$ cat config.mk
export PLATFORM = ihp-sg13g2
export DESIGN_NAME = lr_error_unit
export DESIGN_NICKNAME = d
export VERILOG_FILES = /design/src/rtl/lr_pkg.sv /design/src/rtl/lr_residual.sv /design/src/rtl/lr_error_unit.sv
export SDC_FILE = /design/constraint.sdc
export NUM_CORES = 1
export LEC_CHECK = 0
export BUFFER_PORTS_ARGS = -buffer_cell sg13g2_buf_2
export CAP_MARGIN = 0
export CORE_MARGIN = 18
export CORE_UTILIZATION = 30
export CTS_CLUSTER_DIAMETER = 120
export DETAILED_ROUTE_END_ITERATION = 16
export GPL_ROUTABILITY_DRIVEN = 0
export PLACE_DENSITY_LB_ADDON = 0.3
export SLEW_MARGIN = 20
export SYNTH_ARGS = -nofsm -noshare
export SYNTH_HDL_FRONTEND = slang
export SYNTH_SLANG_ARGS = --single-unit
$ cat constraint.sdc
create_clock -name clk -period 7.2 [get_ports clk]
set_clock_uncertainty 0.1 [all_clocks]
set_input_delay 1.44 -clock clk [delete_from_list [all_inputs] [get_ports clk]]
set_output_delay 1.44 -clock clk [all_outputs]
set_load 0.005 [all_outputs]
$ cat src/rtl/lr_pkg.sv
// Shared definitions for the linear-regression accelerator residual path.
// Latency: n/a (types, constants and helpers only).
// Backpressure: n/a.
//
// Contents: default widths, the residual-unit state enum, saturation bounds
// for the default residual width and an address-width helper.
package lr_pkg;

    // Default configuration of the accelerator datapath.
    localparam int N_DEF    = 150;  // samples per run
    localparam int DW_DEF   = 20;   // signed operand / residual width
    localparam int FRAC_DEF = 10;   // fractional bits, Q(DW-FRAC).FRAC
    localparam int SW_DEF   = 32;   // SAE accumulator width

    // Residual unit sequencer: one sample walks FETCH -> WAIT -> CALC -> OUT.
    typedef enum logic [2:0] {
        S_IDLE  = 3'd0,
        S_FETCH = 3'd1,
        S_WAIT  = 3'd2,
        S_CALC  = 3'd3,
        S_OUT   = 3'd4,
        S_DONE  = 3'd5
    } err_state_t;

    // Residual saturation bounds for the default width.
    localparam logic signed [DW_DEF-1:0] ERR_MAX = {1'b0, {(DW_DEF-1){1'b1}}};
    localparam logic signed [DW_DEF-1:0] ERR_MIN = {1'b1, {(DW_DEF-1){1'b0}}};

    // Address width for n samples; never below one bit so N=1 still has a port.
    function automatic int addr_width(input int n);
        return (n > 1) ? $clog2(n) : 1;
    endfunction

endpackage

$ cat src/rtl/lr_residual.sv
// Saturated residual e = y - (b0 + ((b1*x) >>> FRAC)) for one sample.
// Latency: purely combinational, zero cycles.
// Backpressure: none, no state.
//
// Ports:
//   b0, b1 : signed fixed-point coefficients (intercept, slope)
//   x, y   : signed fixed-point sample
//   err    : residual saturated to the signed DW-bit range
module lr_residual
    import lr_pkg::*;
#(
    parameter int DW   = DW_DEF,
    parameter int FRAC = FRAC_DEF
) (
    input  logic signed [DW-1:0] b0,
    input  logic signed [DW-1:0] b1,
    input  logic signed [DW-1:0] x,
    input  logic signed [DW-1:0] y,
    output logic signed [DW-1:0] err
);

    // Two guard bits cover the sum and difference of DW-bit quantities.
    localparam logic signed [DW+1:0] SAT_MAX = {3'b000, {(DW-1){1'b1}}};
    localparam logic signed [DW+1:0] SAT_MIN = {3'b111, {(DW-1){1'b0}}};

    logic signed [2*DW-1:0] prod;
    logic signed [DW+1:0]   pred;
    logic signed [DW+1:0]   e;

    always_comb begin
        // Full-precision product; operands sign-extended before multiplying.
        prod = (2*DW)'(b1) * (2*DW)'(x);
        // Arithmetic shift floors toward -inf, so -1 LSB of product stays -1.
        pred = (DW+2)'(b0) + (DW+2)'(prod >>> FRAC);
        e    = (DW+2)'(y) - pred;

        err = e[DW-1:0];
        if (e > SAT_MAX) begin
            err = SAT_MAX[DW-1:0];
        end else if (e < SAT_MIN) begin
            err = SAT_MIN[DW-1:0];
        end
    end

endmodule

$ cat src/rtl/lr_error_unit.sv
// Re-reads N stored samples, streams saturated residuals and sums |err| (SAE).
// Latency: start accepted at T0 -> sample k on err_valid at T0+4+4k; 4 cycles/sample.
// Backpressure: err_valid held with data/idx/sae stable until err_ready; each stall cycle adds one.
//
// Ports:
//   clk, rst            : clock (rising edge), asynchronous active-high reset
//   start, b0, b1       : run request and coefficients, taken only in IDLE
//   mem_addr            : sample address; x_in/y_in return one cycle later
//   x_in, y_in          : sample read data
//   err_valid/err_ready : residual handshake, err_data/err_idx payload
//   sae                 : saturating sum of |err_data| for the run, held after done
//   busy, done          : busy outside IDLE, done pulses once after the last transfer
module lr_error_unit
    import lr_pkg::*;
#(
    parameter int N    = N_DEF,
    parameter int DW   = DW_DEF,
    parameter int FRAC = FRAC_DEF,
    parameter int AW   = addr_width(N),
    parameter int SW   = SW_DEF
) (
    input  logic                 clk,
    input  logic                 rst,
    input  logic                 start,
    input  logic signed [DW-1:0] b0,
    input  logic signed [DW-1:0] b1,
    output logic [AW-1:0]        mem_addr,
    input  logic signed [DW-1:0] x_in,
    input  logic signed [DW-1:0] y_in,
    output logic                 err_valid,
    input  logic                 err_ready,
    output logic signed [DW-1:0] err_data,
    output logic [AW-1:0]        err_idx,
    output logic [SW-1:0]        sae,
    output logic                 busy,
    output logic                 done
);

    localparam logic [AW-1:0] LAST_IDX = AW'(N - 1);

    err_state_t state;
    err_state_t state_nxt;

    // Coefficients frozen for the whole run; sample registered from memory.
    logic signed [DW-1:0] b0_q;
    logic signed [DW-1:0] b1_q;
    logic signed [DW-1:0] x_q;
    logic signed [DW-1:0] y_q;
    logic [AW-1:0]        idx_q;

    logic signed [DW-1:0] res;
    logic signed [DW:0]   res_ext;
    logic [DW:0]          res_abs;
    logic [SW:0]          sae_sum;
    logic [SW-1:0]        sae_nxt;
    logic                 xfer;
    logic                 last;

    lr_residual #(
        .DW   (DW),
        .FRAC (FRAC)
    ) u_residual (
        .b0  (b0_q),
        .b1  (b1_q),
        .x   (x_q),
        .y   (y_q),
        .err (res)
    );

    // |res| needs one extra bit: the most negative residual maps to 2^(DW-1).
    // The extra accumulator bit is the carry that flags saturation.
    always_comb begin
        res_ext = {res[DW-1], res};
        res_abs = (res_ext < 0) ? DW'(0) - res_ext : res_ext;
        sae_sum = {1'b0, sae} + (SW+1)'(res_abs);
        sae_nxt = sae_sum[SW] ? {SW{1'b1}} : sae_sum[SW-1:0];
    end

    assign xfer = (state == S_OUT) && err_ready;
    assign last = (idx_q == LAST_IDX);

    // State register.
    always_ff @(posedge clk or posedge rst) begin
        if (rst) begin
            state <= S_IDLE;
        end else begin
            state <= state_nxt;
        end
    end

    // Next-state logic.
    always_comb begin
        state_nxt = state;
        case (state)
            S_IDLE:  if (start) state_nxt = S_FETCH;
            S_FETCH: state_nxt = S_WAIT;
            S_WAIT:  state_nxt = S_CALC;
            S_CALC:  state_nxt = S_OUT;
            S_OUT:   if (err_ready) state_nxt = last ? S_DONE : S_FETCH;
            S_DONE:  state_nxt = S_IDLE;
            default: state_nxt = S_IDLE;
        endcase
    end

    // Outputs decoded from state only, so err_valid never sees err_ready.
    always_comb begin
        mem_addr  = idx_q;
        err_valid = (state == S_OUT);
        busy      = (state != S_IDLE);
        done      = (state == S_DONE);
    end

    // Datapath registers.
    always_ff @(posedge clk or posedge rst) begin
        if (rst) begin
            b0_q     <= '0;
            b1_q     <= '0;
            x_q      <= '0;
            y_q      <= '0;
            idx_q    <= '0;
            err_data <= '0;
            err_idx  <= '0;
            sae      <= '0;
        end else begin
            case (state)
                S_IDLE: begin
                    if (start) begin
                        b0_q  <= b0;
                        b1_q  <= b1;
                        idx_q <= '0;
                        sae   <= '0;
                    end
                end
                S_WAIT: begin
                    x_q <= x_in;
                    y_q <= y_in;
                end
                S_CALC: begin
                    err_data <= res;
                    err_idx  <= idx_q;
                    sae      <= sae_nxt;
                end
                S_OUT: begin
                    // Index parks at the last sample; it never wraps.
                    if (xfer && !last) begin
                        idx_q <= idx_q + 1'b1;
                    end
                end
                default: begin
                end
            endcase
        end
    end

endmodule

# Word-level counts from Yosys, hierarchy flattened
# Index checks and enable logic that the tools add are counted.
[word_totals]
regBits = 151
word_cells = 51
input_bits = 84
output_inout_bits = 71
[op_classes]
eq_ne = 9
magnitude_cmp = 3
add_sub_neg = 5
n_mul = 1
n_reduce_logical = 11
muxes = 13
[op_table]
columns = ["cell", "n"]
rows = [
  ["32-bit 2-to-1 mux", 2],
  ["32-bit case mux with 2 select lines", 1],
  ["20-bit 2-to-1 mux", 2],
  ["32-bit by 21-bit adder with 33-bit output", 1],
  ["20-bit by 20-bit multiplier with 32-bit output", 1],
  ["20-bit by 22-bit adder with 22-bit output", 1],
  ["22-bit by 20-bit greater-than comparator with 1-bit output (second input constant)", 1],
  ["22-bit by 20-bit < comparator with 1-bit output (second input constant)", 1],
  ["20-bit by 22-bit subtractor with 22-bit output", 1],
  ["21-bit 2-to-1 mux", 1],
  ["1-bit by 20-bit subtractor with 21-bit output (first input constant)", 1],
  ["20-bit by 1-bit < comparator with 1-bit output (second input constant)", 1],
  ["8-bit 2-to-1 mux", 2],
  ["8-bit case mux with 2 select lines", 1],
  ["3-bit case mux with 5 select lines", 1],
  ["3-bit 2-to-1 mux", 3],
  ["8-bit by 1-bit adder with 8-bit output (second input constant)", 1],
  ["8-bit == test (second input constant)", 1],
  ["3-bit by 2-bit == test with 1-bit output (second input constant)", 2],
  ["3-bit == test (second input constant)", 2],
  ["2-bit AND reduction", 3],
  ["2-bit by 1-bit inequality test with 1-bit output (second input constant)", 2],
  ["2-bit nonzero test", 2],
  ["3-bit by 1-bit == test with 1-bit output (second input constant)", 1],
  ["6 further kinds", 7],
]

# Longest topological paths before layout
# Gate-level depths: netlist (run 1).
[depth]
depth_word = 11
mapped_depth = 67
ltp_nobuf = 44

# Modules after synthesis
# From an unflattened synthesis (run 1), not the netlist that was laid out.
[unflattened]
hier_cells = 4464
area_unflattened_um2 = 52202.1
[modules_own_cells]
columns = ["module", "cells_per_inst", "area_each_um2", "instances", "seq_area_each_um2"]
rows = [
  ["lr_residual", 3574, 36847.5, 1, 0.0],
  ["lr_error_unit", 890, 15354.6, 1, 7397.3],
]

# Worst setup path after synthesis (run 1)
# OpenSTA, ideal clock, no wires.
[synth_path]
path_type = "register to register"
start = "register b1_q[2]"
end = "register sae[15]"
path_buffers = 19
synth_period_minus_slack_ps = 7013
setup_ps = 138
stages_incl_launch_ff = 62
t_required_ps = 6962
path_slack_ps = 187
arrival_time_ps = 6775
path_cell_list = "dfrbpq_1 > buf_8 > buf_4 > nand2_1 > xor2_1 > xor2_1 > xnor2_1 > xnor2_1 > mux2_1 > buf_2 > nor4_1 > and2_1 > buf_1 > nor2_1 > a221oi_1 > and4_1 > buf_1 > or3_1 > (+26 left out) > o21ai_1 > o21ai_1 > a21o_1 > a21o_2 > a21oi_2 > o21ai_1 > a21oi_1 > a21oi_2 > buf_8 > a221oi_1 > a221oi_1 > nand2b_2 > or3_1 > buf_1 > buf_4 > buf_4 > a21o_1 > a221oi_1"
[synth_between]
elab_chain_cells = 11
elab_cells_between_ends = 13
classes_between = "4 x add/sub; 1 x mul; 3 x order compare; 5 x mux"
[synth_lines]
columns = ["item", "line_no", "source"]
rows = [
  ["from (decl)", "lr_error_unit.sv:46", "logic signed [DW-1:0] b1_q;"],
  ["from (signal assigned)", "lr_error_unit.sv:117", "b1_q <= '0;"],
  ["from (signal assigned)", "lr_error_unit.sv:129", "b1_q <= b1;"],
  ["20-bit by 20-bit multiplier with 32-bit output *", "lr_residual.sv:32", "prod = (2*DW)'(b1) * (2*DW)'(x);"],
  ["20-bit by 22-bit adder with 22-bit output *", "lr_residual.sv:34", "pred = (DW+2)'(b0) + (DW+2)'(prod >>> FRAC);"],
  ["20-bit by 22-bit subtractor with 22-bit output *", "lr_residual.sv:35", "e = (DW+2)'(y) - pred;"],
  ["22-bit by 20-bit < comparator with 1-bit output", "lr_residual.sv:40", "end else if (e < SAT_MIN) begin"],
  ["20-bit 2-to-1 mux", "lr_residual.sv:40", ""],
  ["20-bit 2-to-1 mux *", "lr_residual.sv:38", "if (e > SAT_MAX) begin"],
  ["1-bit by 20-bit subtractor with 21-bit output / 20-bit by 1-bit < comparator with 1-bit output (equally long branches)", "lr_error_unit.sv:74", "res_abs = (res_ext < 0) ? DW'(0) - res_ext : res_ext;"],
  ["21-bit 2-to-1 mux *", "lr_error_unit.sv:74", ""],
  ["32-bit by 21-bit adder with 33-bit output *", "lr_error_unit.sv:75", "sae_sum = {1'b0, sae} + (SW+1)'(res_abs);"],
  ["32-bit 2-to-1 mux *", "lr_error_unit.sv:76", "sae_nxt = sae_sum[SW] ? {SW{1'b1}} : sae_sum[SW-1:0];"],
  ["32-bit case mux with 2 select lines *", "lr_error_unit.sv:125", "case (state)"],
  ["to (signal assigned)", "lr_error_unit.sv:141", "sae <= sae_nxt;"],
  ["to (decl)", "lr_error_unit.sv:34", "output logic [SW-1:0] sae,"],
]
# Every way passes the cells marked *; elsewhere a longest branch is shown, timed or not.
# A chain may end at the register's enable or synchronous reset.

# Worst setup path after layout (run 1)
[layout_path]
start = "register b1_q[0]"
end = "register sae[9]"
# The elaborated chain is that of the path after synthesis.

==> results.md, run 1 <==
* CP max FO at 8
* Initial antenna violation count at 0
* Register area share after synthesis at 12.8%
* CP dominant cell by count: buf_2
* N_taps at 0
* Final setup viols at 32
* R2R Path Start: b1_q[0]
* Fin. Hold Viols at 0
* Final Cell Area at 69700 µm²
* Worst setup SP type: flip-flop
* Outcome: finished, violations left
* Top post-synthesis cells by area: xnor2_1 15%, dfrbpq_1 13%, nand2_1 8.9%, o21ai_1 7.6%, buf_1 5.2%
* Fmax achieved at 0.131 GHz
* Fin worst setup slack at -0.441 ns
* Clock Path Buffers at 3
* CTS root buffer: buf_16
* Failing checks: max-fanout violations, negative setup slack
* Largest net degree at the start of global routing at 17
* DIE WIDTH at 474 µm
* Synth area leader: xnor2_1
* DRT Pass-1 Iters at 5
* Hold path depth at 2
* R2r setup slk at -0.44 ns
* First-pass GRT wire length at 229000 µm
* CP peak stage delay at 0.25 ns
* Diode count at 0
* Area growth syn-to-layout at 21.1%
* Mux share of post-synthesis cell area at 3.78%
* Routed WL at 149000 µm
* Max-slew violations at 0
* Vias in the first global route at 35.4k
* Kind of critical path: flip-flop to flip-flop
* Clock slew at reported path FFs at 0.03 ns
* Initial Util at 30.3%
* Vias per cell at 5.90
* Total track usage at 8.30%
* Main combinational cell family by area after synthesis: simple AND/OR/NAND/NOR gates
* Final worst-path cycle share at 106%
* Post-Syn Nets at 5090
* Min-Delay Path Class: flip-flop to flip-flop
* Non-filler instance count after layout at 6285
* Total grt overflow at 0
* PortBufs at 154
* Worst Path Arrival at 7.73 ns
* Core Rows at 115
* HPWL after detailed placement at 122000 µm
* Final nets at 6362
* Post-layout min period at 7.64 ns
* Xor-xnor portion of the synthesized cell area at 19.6%
* Top_reg_cell synth: dfrbpq_1
* Post-Synthesis Cells at 5006
* RSZ-0062 raised after global routing: true
* Top cell type's share of synthesized area at 14.7%
* DP Cell Count at 5992
* CP max-delay cell: dfrbpq_1
* Number of synthesized register bits at 151
* Total number of vias at 37.1k
* Synthesis Warnings at 1
* Max-fanout violation count at 1
* Synthesized area per cell at 11.5 µm²
* Share of layout cells above drive strength 1 at 10.9%
* Worst Reg-to-Reg Cells at 69
* Delay-heaviest family, CP: compound AO/OA/AOI/OAI gates
* Commonest non-fill, non-tap cells in the layout: 1376 x buf_1, 680 x nand2_1, 583 x xnor2_1
* Worst r2r dst: sae[9]
* Post-route ant nets at 0
* DR WL/cell at 23.7 µm
* I/O pin cnt at 155
* Worst-Skew Late Latency at 0.32 ns
* Unique masters post-synth at 40
* DP Area at 64400 µm²
* Post-synthesis compound-gate area fraction at 20.5%
* Slew Limit Headroom at 82.7%
* Worst Hold Launch: err_data[7]
* TritonCTS Sinks at 151
* Critical path buffer and inverter count at 30
* Most common cell after layout, fill and taps aside: buf_1
* CTS Buf Count at 49
* Core Box Area at 190000 µm²
* Max-cap violations at 0
* Syn Std Cell Area at 57600 µm²
* Least-Margin Pin Slew at 0.434 ns
* Critical Path RT at 7.29 ns
* Die Area at 225000 µm²
* Post-synthesis simple-gate area fraction at 30.8%
* Drt drc at 0
* CTS tree: built
* CP endpoint kind: flip-flop
* DR iter-0 viols at 2082
* H-tree lvl count at 5
* Min-Delay Endpoint: err_data[7]
* Chip height at 474 µm
-- worst register-to-register path, delay by kind of cell (launching register included) --
kind	cells	stage delay, ns
compound gates	23	2.69
xor+xnor	2	0.40
buf+inv	30	2.51
flops	1	0.25
mux	1	0.19
simple gates	13	1.39
-- repair_timing --
item / 4_1_cts / 5_1_grt
hold buffers: 0 / 0
gates cloned: 0 / 0
gates resized for setup: 68 / 184
setup buffers: 138 / 107
endpoints found under the setup margin: 32 / 32
pin swaps: 108 / 241
-- stage by stage --
step                TNS [ns]  utilization [%]  hold WS [ns]  setup WS, ns
global placement       -3.41             33.8         0.174        -0.144
CTS                        0             35.7         0.184      0.000523
floorplan                  0                -         0.170         0.187
finish                 -5.35             36.6         0.179        -0.441
global route          -19.88             36.6         0.203        -0.895
detailed placement     -6.56             33.8         0.178        -0.247
-- how the worst max path moves through the flow --
stage,startpoint,to,slack [ns],cells past startpoint
after CTS,x_q[6],sae[9],0.0005,68
final,b1_q[0],sae[9],-0.44,69
after global placement,b1_q[4],sae[18],-0.14,54
after global routing,b1_q[9],sae[9],-0.89,69
after floorplan,b1_q[2],sae[15],0.19,61
after detailed placement,b1_q[4],sae[2],-0.25,52
-- synth_stat cells (133+ instances only) --
cell / n
nand2_1: 704
xnor2_1: 583
o21ai_1: 485
buf_1: 413
a21oi_1: 311
nor2_1: 306
xor2_1: 193
nand3_1: 162
dfrbpq_1: 151
a21o_1: 141
a22oi_1: 141
nand4_1: 138
inv_1: 133
-- routing by layer --
metal / GRT usage, % / routed length [µm] / vias to the layer above
Metal2: 20.6 / 79300 / 16661
Metal3: 13.2 / 64100 / 904
Metal4: 0.0775 / 5310 / 8
Metal5: 0 / 36 / -
Metal1: - / - / 19491
-- state kept, by name (all words and copies together) (netlist names) --
| signal | cells |
|---|---|
| sae | 32 |
| err_data | 20 |
| b1_q | 20 |
| x_q | 20 |
| b0_q | 20 |
| y_q | 20 |
| state | 3 |
| err_idx | 8 |
| mem_addr | 8 |
-- cell families (layout without fill, tap and decap cells) --
logic type,after synthesis,after routing
xor gates and xnor gates,776,776
DFF,151,151
AOI/OAI and AO/OA,1167,1167
and+or+nand+nor,2032,2032
muxes,120,120
buffers and inverters,760,2039
-- final cells by class --
type,instances,area (µm²)
timing repair buffer,1846,15700
inverter,135,738
fill,12922,121000
sequential,151,7450
clock inverter,9,49.0
clock buffer,49,2220
multi-input combinational,4095,43600
Power of run 1 is not shown: default switching activity piles up to over one toggle a cycle in this logic, so the estimate is an artifact.
==> inputs of run 2 (changes only) <==
--- a/config.mk
+++ b/config.mk
@@ -13,6 +13,7 @@
 export DETAILED_ROUTE_END_ITERATION = 16
 export GPL_ROUTABILITY_DRIVEN = 0
 export PLACE_DENSITY_LB_ADDON = 0.3
+export RECOVER_POWER = 25
 export SLEW_MARGIN = 20
 export SYNTH_ARGS = -nofsm -noshare
 export SYNTH_HDL_FRONTEND = slang
==> run 2 against run 1 <==
Against the previous run: the run still ends with max-fanout violations, negative setup slack unresolved; setup slack lost 0.00084 ns; maximum frequency is essentially flat; register-to-register slack barely moved; critical endpoint unchanged; largest cell class unchanged.
==> results.md, run 2 (same netlist as run 1, synthesis figures left out) <==
* Commonest non-fill, non-tap cells in the layout: 1378 x buf_1, 680 x nand2_1, 583 x xnor2_1
* First-pass GRT wire length at 229000 µm
* Area growth syn-to-layout at 21.1%
* H-tree lvl count at 5
* Chip height at 474 µm
* Kind of critical path: flip-flop to flip-flop
* DRT Pass-1 Iters at 5
* Hold path depth at 2
* Max-fanout violation count at 1
* CP dominant cell by count: buf_2
* Non-filler instance count after layout at 6285
* Largest net degree at the start of global routing at 17
* Min-Delay Endpoint: err_data[7]
* DP Cell Count at 5992
* Worst-Skew Late Latency at 0.32 ns
* Final setup viols at 32
* Clock Path Buffers at 3
* R2R Path Start: b1_q[0]
* Fin worst setup slack at -0.441 ns
* Most common cell after layout, fill and taps aside: buf_1
* PortBufs at 154
* N_taps at 0
* Core Rows at 115
* Post-layout min period at 7.64 ns
* Initial Util at 30.3%
* Outcome: finished, violations left
* Least-Margin Pin Slew at 0.434 ns
* CTS Buf Count at 49
* I/O pin cnt at 155
* Largest register by flop count: sae
* Share of layout cells above drive strength 1 at 10.9%
* Fin. Hold Viols at 0
* CP endpoint kind: flip-flop
* Total grt overflow at 0
* CTS root buffer: buf_16
* CP peak stage delay at 0.25 ns
* Routed WL at 149000 µm
* Total number of vias at 37.1k
* Initial antenna violation count at 0
* RSZ-0062 raised after global routing: true
* Total track usage at 8.30%
* TritonCTS Sinks at 151
* Worst setup SP type: flip-flop
* Drt drc at 0
* Worst Reg-to-Reg Cells at 69
* HPWL after detailed placement at 122000 µm
* Max-cap violations at 0
* Hold_buf cts at 0
* DIE WIDTH at 474 µm
* Worst Path Arrival at 7.73 ns
* Die Area at 225000 µm²
* R2r setup slk at -0.44 ns
* CP max FO at 8
* Vias in the first global route at 35.4k
* Min-Delay Path Class: flip-flop to flip-flop
* Final worst-path cycle share at 106%
* Critical Path RT at 7.29 ns
* Clock slew at reported path FFs at 0.03 ns
* Worst r2r dst: sae[9]
* Post-route ant nets at 0
* Slew Limit Headroom at 82.7%
* DR WL/cell at 23.7 µm
* Fmax achieved at 0.131 GHz
* DR iter-0 viols at 2083
* Failing checks: max-fanout violations, negative setup slack
* Max-slew violations at 0
* Final nets at 6362
* CTS tree: built
* Worst Hold Launch: err_data[7]
* Vias per cell at 5.90
* Core Box Area at 190000 µm²
* CP max-delay cell: dfrbpq_1
* Number of flip-flops in the largest register at 32
* Critical path startpoint: b1_q[0]
* Diode count at 0
## run 2: cell count changes in the layout (fill, tap and decap cells not counted)
cell   delta
buf_1     +2
buf_2     -2
## run 2: cell type report
type	count	area [µm²]
Clock buffer	49	2220
Inverter	135	738
Fill cell	12923	121000
Multi-Input combinational cell	4095	43600
Clock inverter	9	49.0
Timing Repair Buffer	1846	15700
Sequential cell	151	7450
## run 2: worst max-delay path: cells and delay by family (launching register included)
family | cells | cell delay, ns
AO/OA/AOI/OAI | 23 | 2.69
buffers and inverters | 30 | 2.51
AND/OR/NAND/NOR | 13 | 1.38
XOR/XNOR | 2 | 0.39
flip-flops | 1 | 0.25
multiplexers | 1 | 0.19
## run 2: metrics by stage
stage	hold slack [ns]	instance area (µm²)	setup TNS (ns)	util [%]	setup WS, ns
floorplan	0.170	57600	0	-	0.187
global placement	0.174	64400	-3.41	33.8	-0.144
detailed placement	0.178	64400	-6.56	33.8	-0.247
CTS	0.184	68000	0	35.7	0.000523
global route	0.203	69700	-19.88	36.6	-0.895
finish	0.179	69700	-5.37	36.6	-0.441
## run 2: how the worst max path moves through the flow
stage | endpoint | slack, ns
final | sae[9] | -0.44
after detailed placement | sae[2] | -0.25
after global routing | sae[9] | -0.89
after global placement | sae[18] | -0.14
after CTS | sae[9] | 0.0005
after floorplan | sae[15] | 0.19
## run 2: routing by layer
layer	vias up	GRT usage [%]	routed length, µm
Metal4	10	0.0775	5260
Metal3	904	13.2	64100
Metal1	19491	-	-
Metal2	16668	20.6	79300
Metal5	-	0	44
## run 2: repair_timing
item,in CTS,in global routing
pin swaps,108,241
setup buffers,138,107
gates resized for setup,68,184
endpoints found under the setup margin,32,32
Power of run 2 is left out for the same reason.
==> inputs of run 3 (changes only) <==
--- a/config.mk
+++ b/config.mk
@@ -14,6 +14,7 @@
 export GPL_ROUTABILITY_DRIVEN = 0
 export PLACE_DENSITY_LB_ADDON = 0.3
 export RECOVER_POWER = 25
+export SKIP_CTS_REPAIR_TIMING = 1
 export SLEW_MARGIN = 20
 export SYNTH_ARGS = -nofsm -noshare
 export SYNTH_HDL_FRONTEND = slang
==> run 3 against run 2 <==
Against the previous run: the flow still finishes with violations (max-fanout violations, negative setup slack); design area fell by 0.78%; critical path depth is 11 lower; flip-flop and latch count stayed put.
==> results.md, run 3 (same netlist as run 1, synthesis figures left out) <==
* Outcome: finished, violations left
* Failing checks: max-fanout violations, negative setup slack
* Worst Path Arrival at 7.45 ns
* Slew Limit Headroom at 80.8%
* Number of flip-flops in the largest register at 32
* CP max FO at 8
* N_taps at 0
* Vias in the first global route at 34.9k
* Min-Delay Path Class: flip-flop to flip-flop
* Worst setup SP type: flip-flop
* CTS Buf Count at 49
* Fin worst setup slack at -0.171 ns
* CP peak stage delay at 0.23 ns
* DRT Pass-1 Iters at 5
* Post-route ant nets at 0
* Least-Margin Pin Slew at 0.483 ns
* TritonCTS Sinks at 151
* Area growth syn-to-layout at 20.1%
* CTS tree: built
* Fin. Hold Viols at 0
* Setup Total Neg Slack at -3.51 ns
* H-tree lvl count at 5
* CTS root buffer: buf_16
* Hold slack final at 0.180 ns
* PortBufs at 154
* RSZ-0062 raised after global routing: true
* DR iter-0 viols at 2019
* Max-fanout violation count at 1
* DIE WIDTH at 474 µm
* Initial antenna violation count at 0
* Total track usage at 8.18%
* Max-slew violations at 0
* Clock Path Buffers at 3
* Post-layout min period at 7.37 ns
* Kind of critical path: flip-flop to flip-flop
* Total grt overflow at 0
* I/O pin cnt at 155
* Initial Util at 30.3%
* Share of layout cells above drive strength 1 at 10.9%
* Commonest non-fill, non-tap cells in the layout: 1317 x buf_1, 685 x nand2_1, 583 x xnor2_1
* CP max-delay cell: or3_1
* Final worst-path cycle share at 102%
* Critical Path RT at 7.28 ns
* CP endpoint kind: flip-flop
* Diode count at 0
* Critical path buffer and inverter count at 15
* CP dominant cell by count: o21ai_1
* Delay-heaviest family, CP: compound AO/OA/AOI/OAI gates
* Core Box Area at 190000 µm²
* Total number of vias at 36.6k
* Max-cap violations at 0
* Fmax achieved at 0.136 GHz
* Final nets at 6297
* Worst slack at placement at -0.247 ns
* Post-layout util at 36.4%
* Worst-Skew Late Latency at 0.33 ns
* Die Area at 225000 µm²
* Chip height at 474 µm
* First-pass GRT wire length at 225000 µm
* Drt drc at 0
* Largest net degree at the start of global routing at 17
* Final setup viols at 30
* Core Rows at 115
* Largest register by flop count: sae
* DR WL/cell at 23.7 µm
* Clock slew at reported path FFs at 0.02 ns
* Vias per cell at 5.89
* Routed WL at 147000 µm
* HPWL after detailed placement at 122000 µm
* Most common cell after layout, fill and taps aside: buf_1
[run 3: cell count changes in the layout (fill, tap and decap cells not counted), sizes merged]
| cell | previous run | this run |
|---|---|---|
| buf | 1895 | 1830 |
[run 3: worst min-delay path, cell delays in order (launching register included)]
cell      delay (ns)
dfrbpq_1        0.17
nand2_1         0.04
o21ai_1         0.04
[run 3: path summary, 6_finish.rpt]
path                       slack [ns]  cells past startpoint         from           to
hold / removal                   0.18                      2  err_data[7]  err_data[7]
hold reg to reg                  0.18                      2  err_data[7]  err_data[7]
min in group asynchronous        1.51                      2          rst      sae[29]
max in group asynchronous        3.99                      7          rst      b1_q[7]
setup reg to reg                -0.17                     58      b1_q[1]       sae[2]
setup / recovery                -0.17                     58      b1_q[1]       sae[2]
[run 3: metal layers]
| metal | wire length [µm] | GRT usage (%) | vias to the layer above | part of all wire [%] |
|---|---|---|---|---|
| Metal1 | - | - | 19361 | - |
| Metal2 | 79200 | 20.1 | 16552 | 54 |
| Metal3 | 63700 | 13.1 | 721 | 43 |
| Metal4 | 4500 | 0.0812 | 4 | 3.1 |
| Metal5 | 33 | 0 | - | 0.022 |
[run 3: cell type report]
cell class	count	area (µm²)
clock buffer	49	2220
timing repair buffer	1781	15100
clock inverter	9	49.0
sequential	151	7440
fill	12944	121000
multi-input combinational	4095	43600
inverter	135	738
[run 3: metrics by stage]
stage	std cells	cell area (µm²)
final	6220	69200
after global routing	6220	69200
after CTS	6050	66700
after detailed placement	5992	64400
after global placement	5992	64400
after floorplan	5006	57600
Power of run 3 is left out for the same reason.
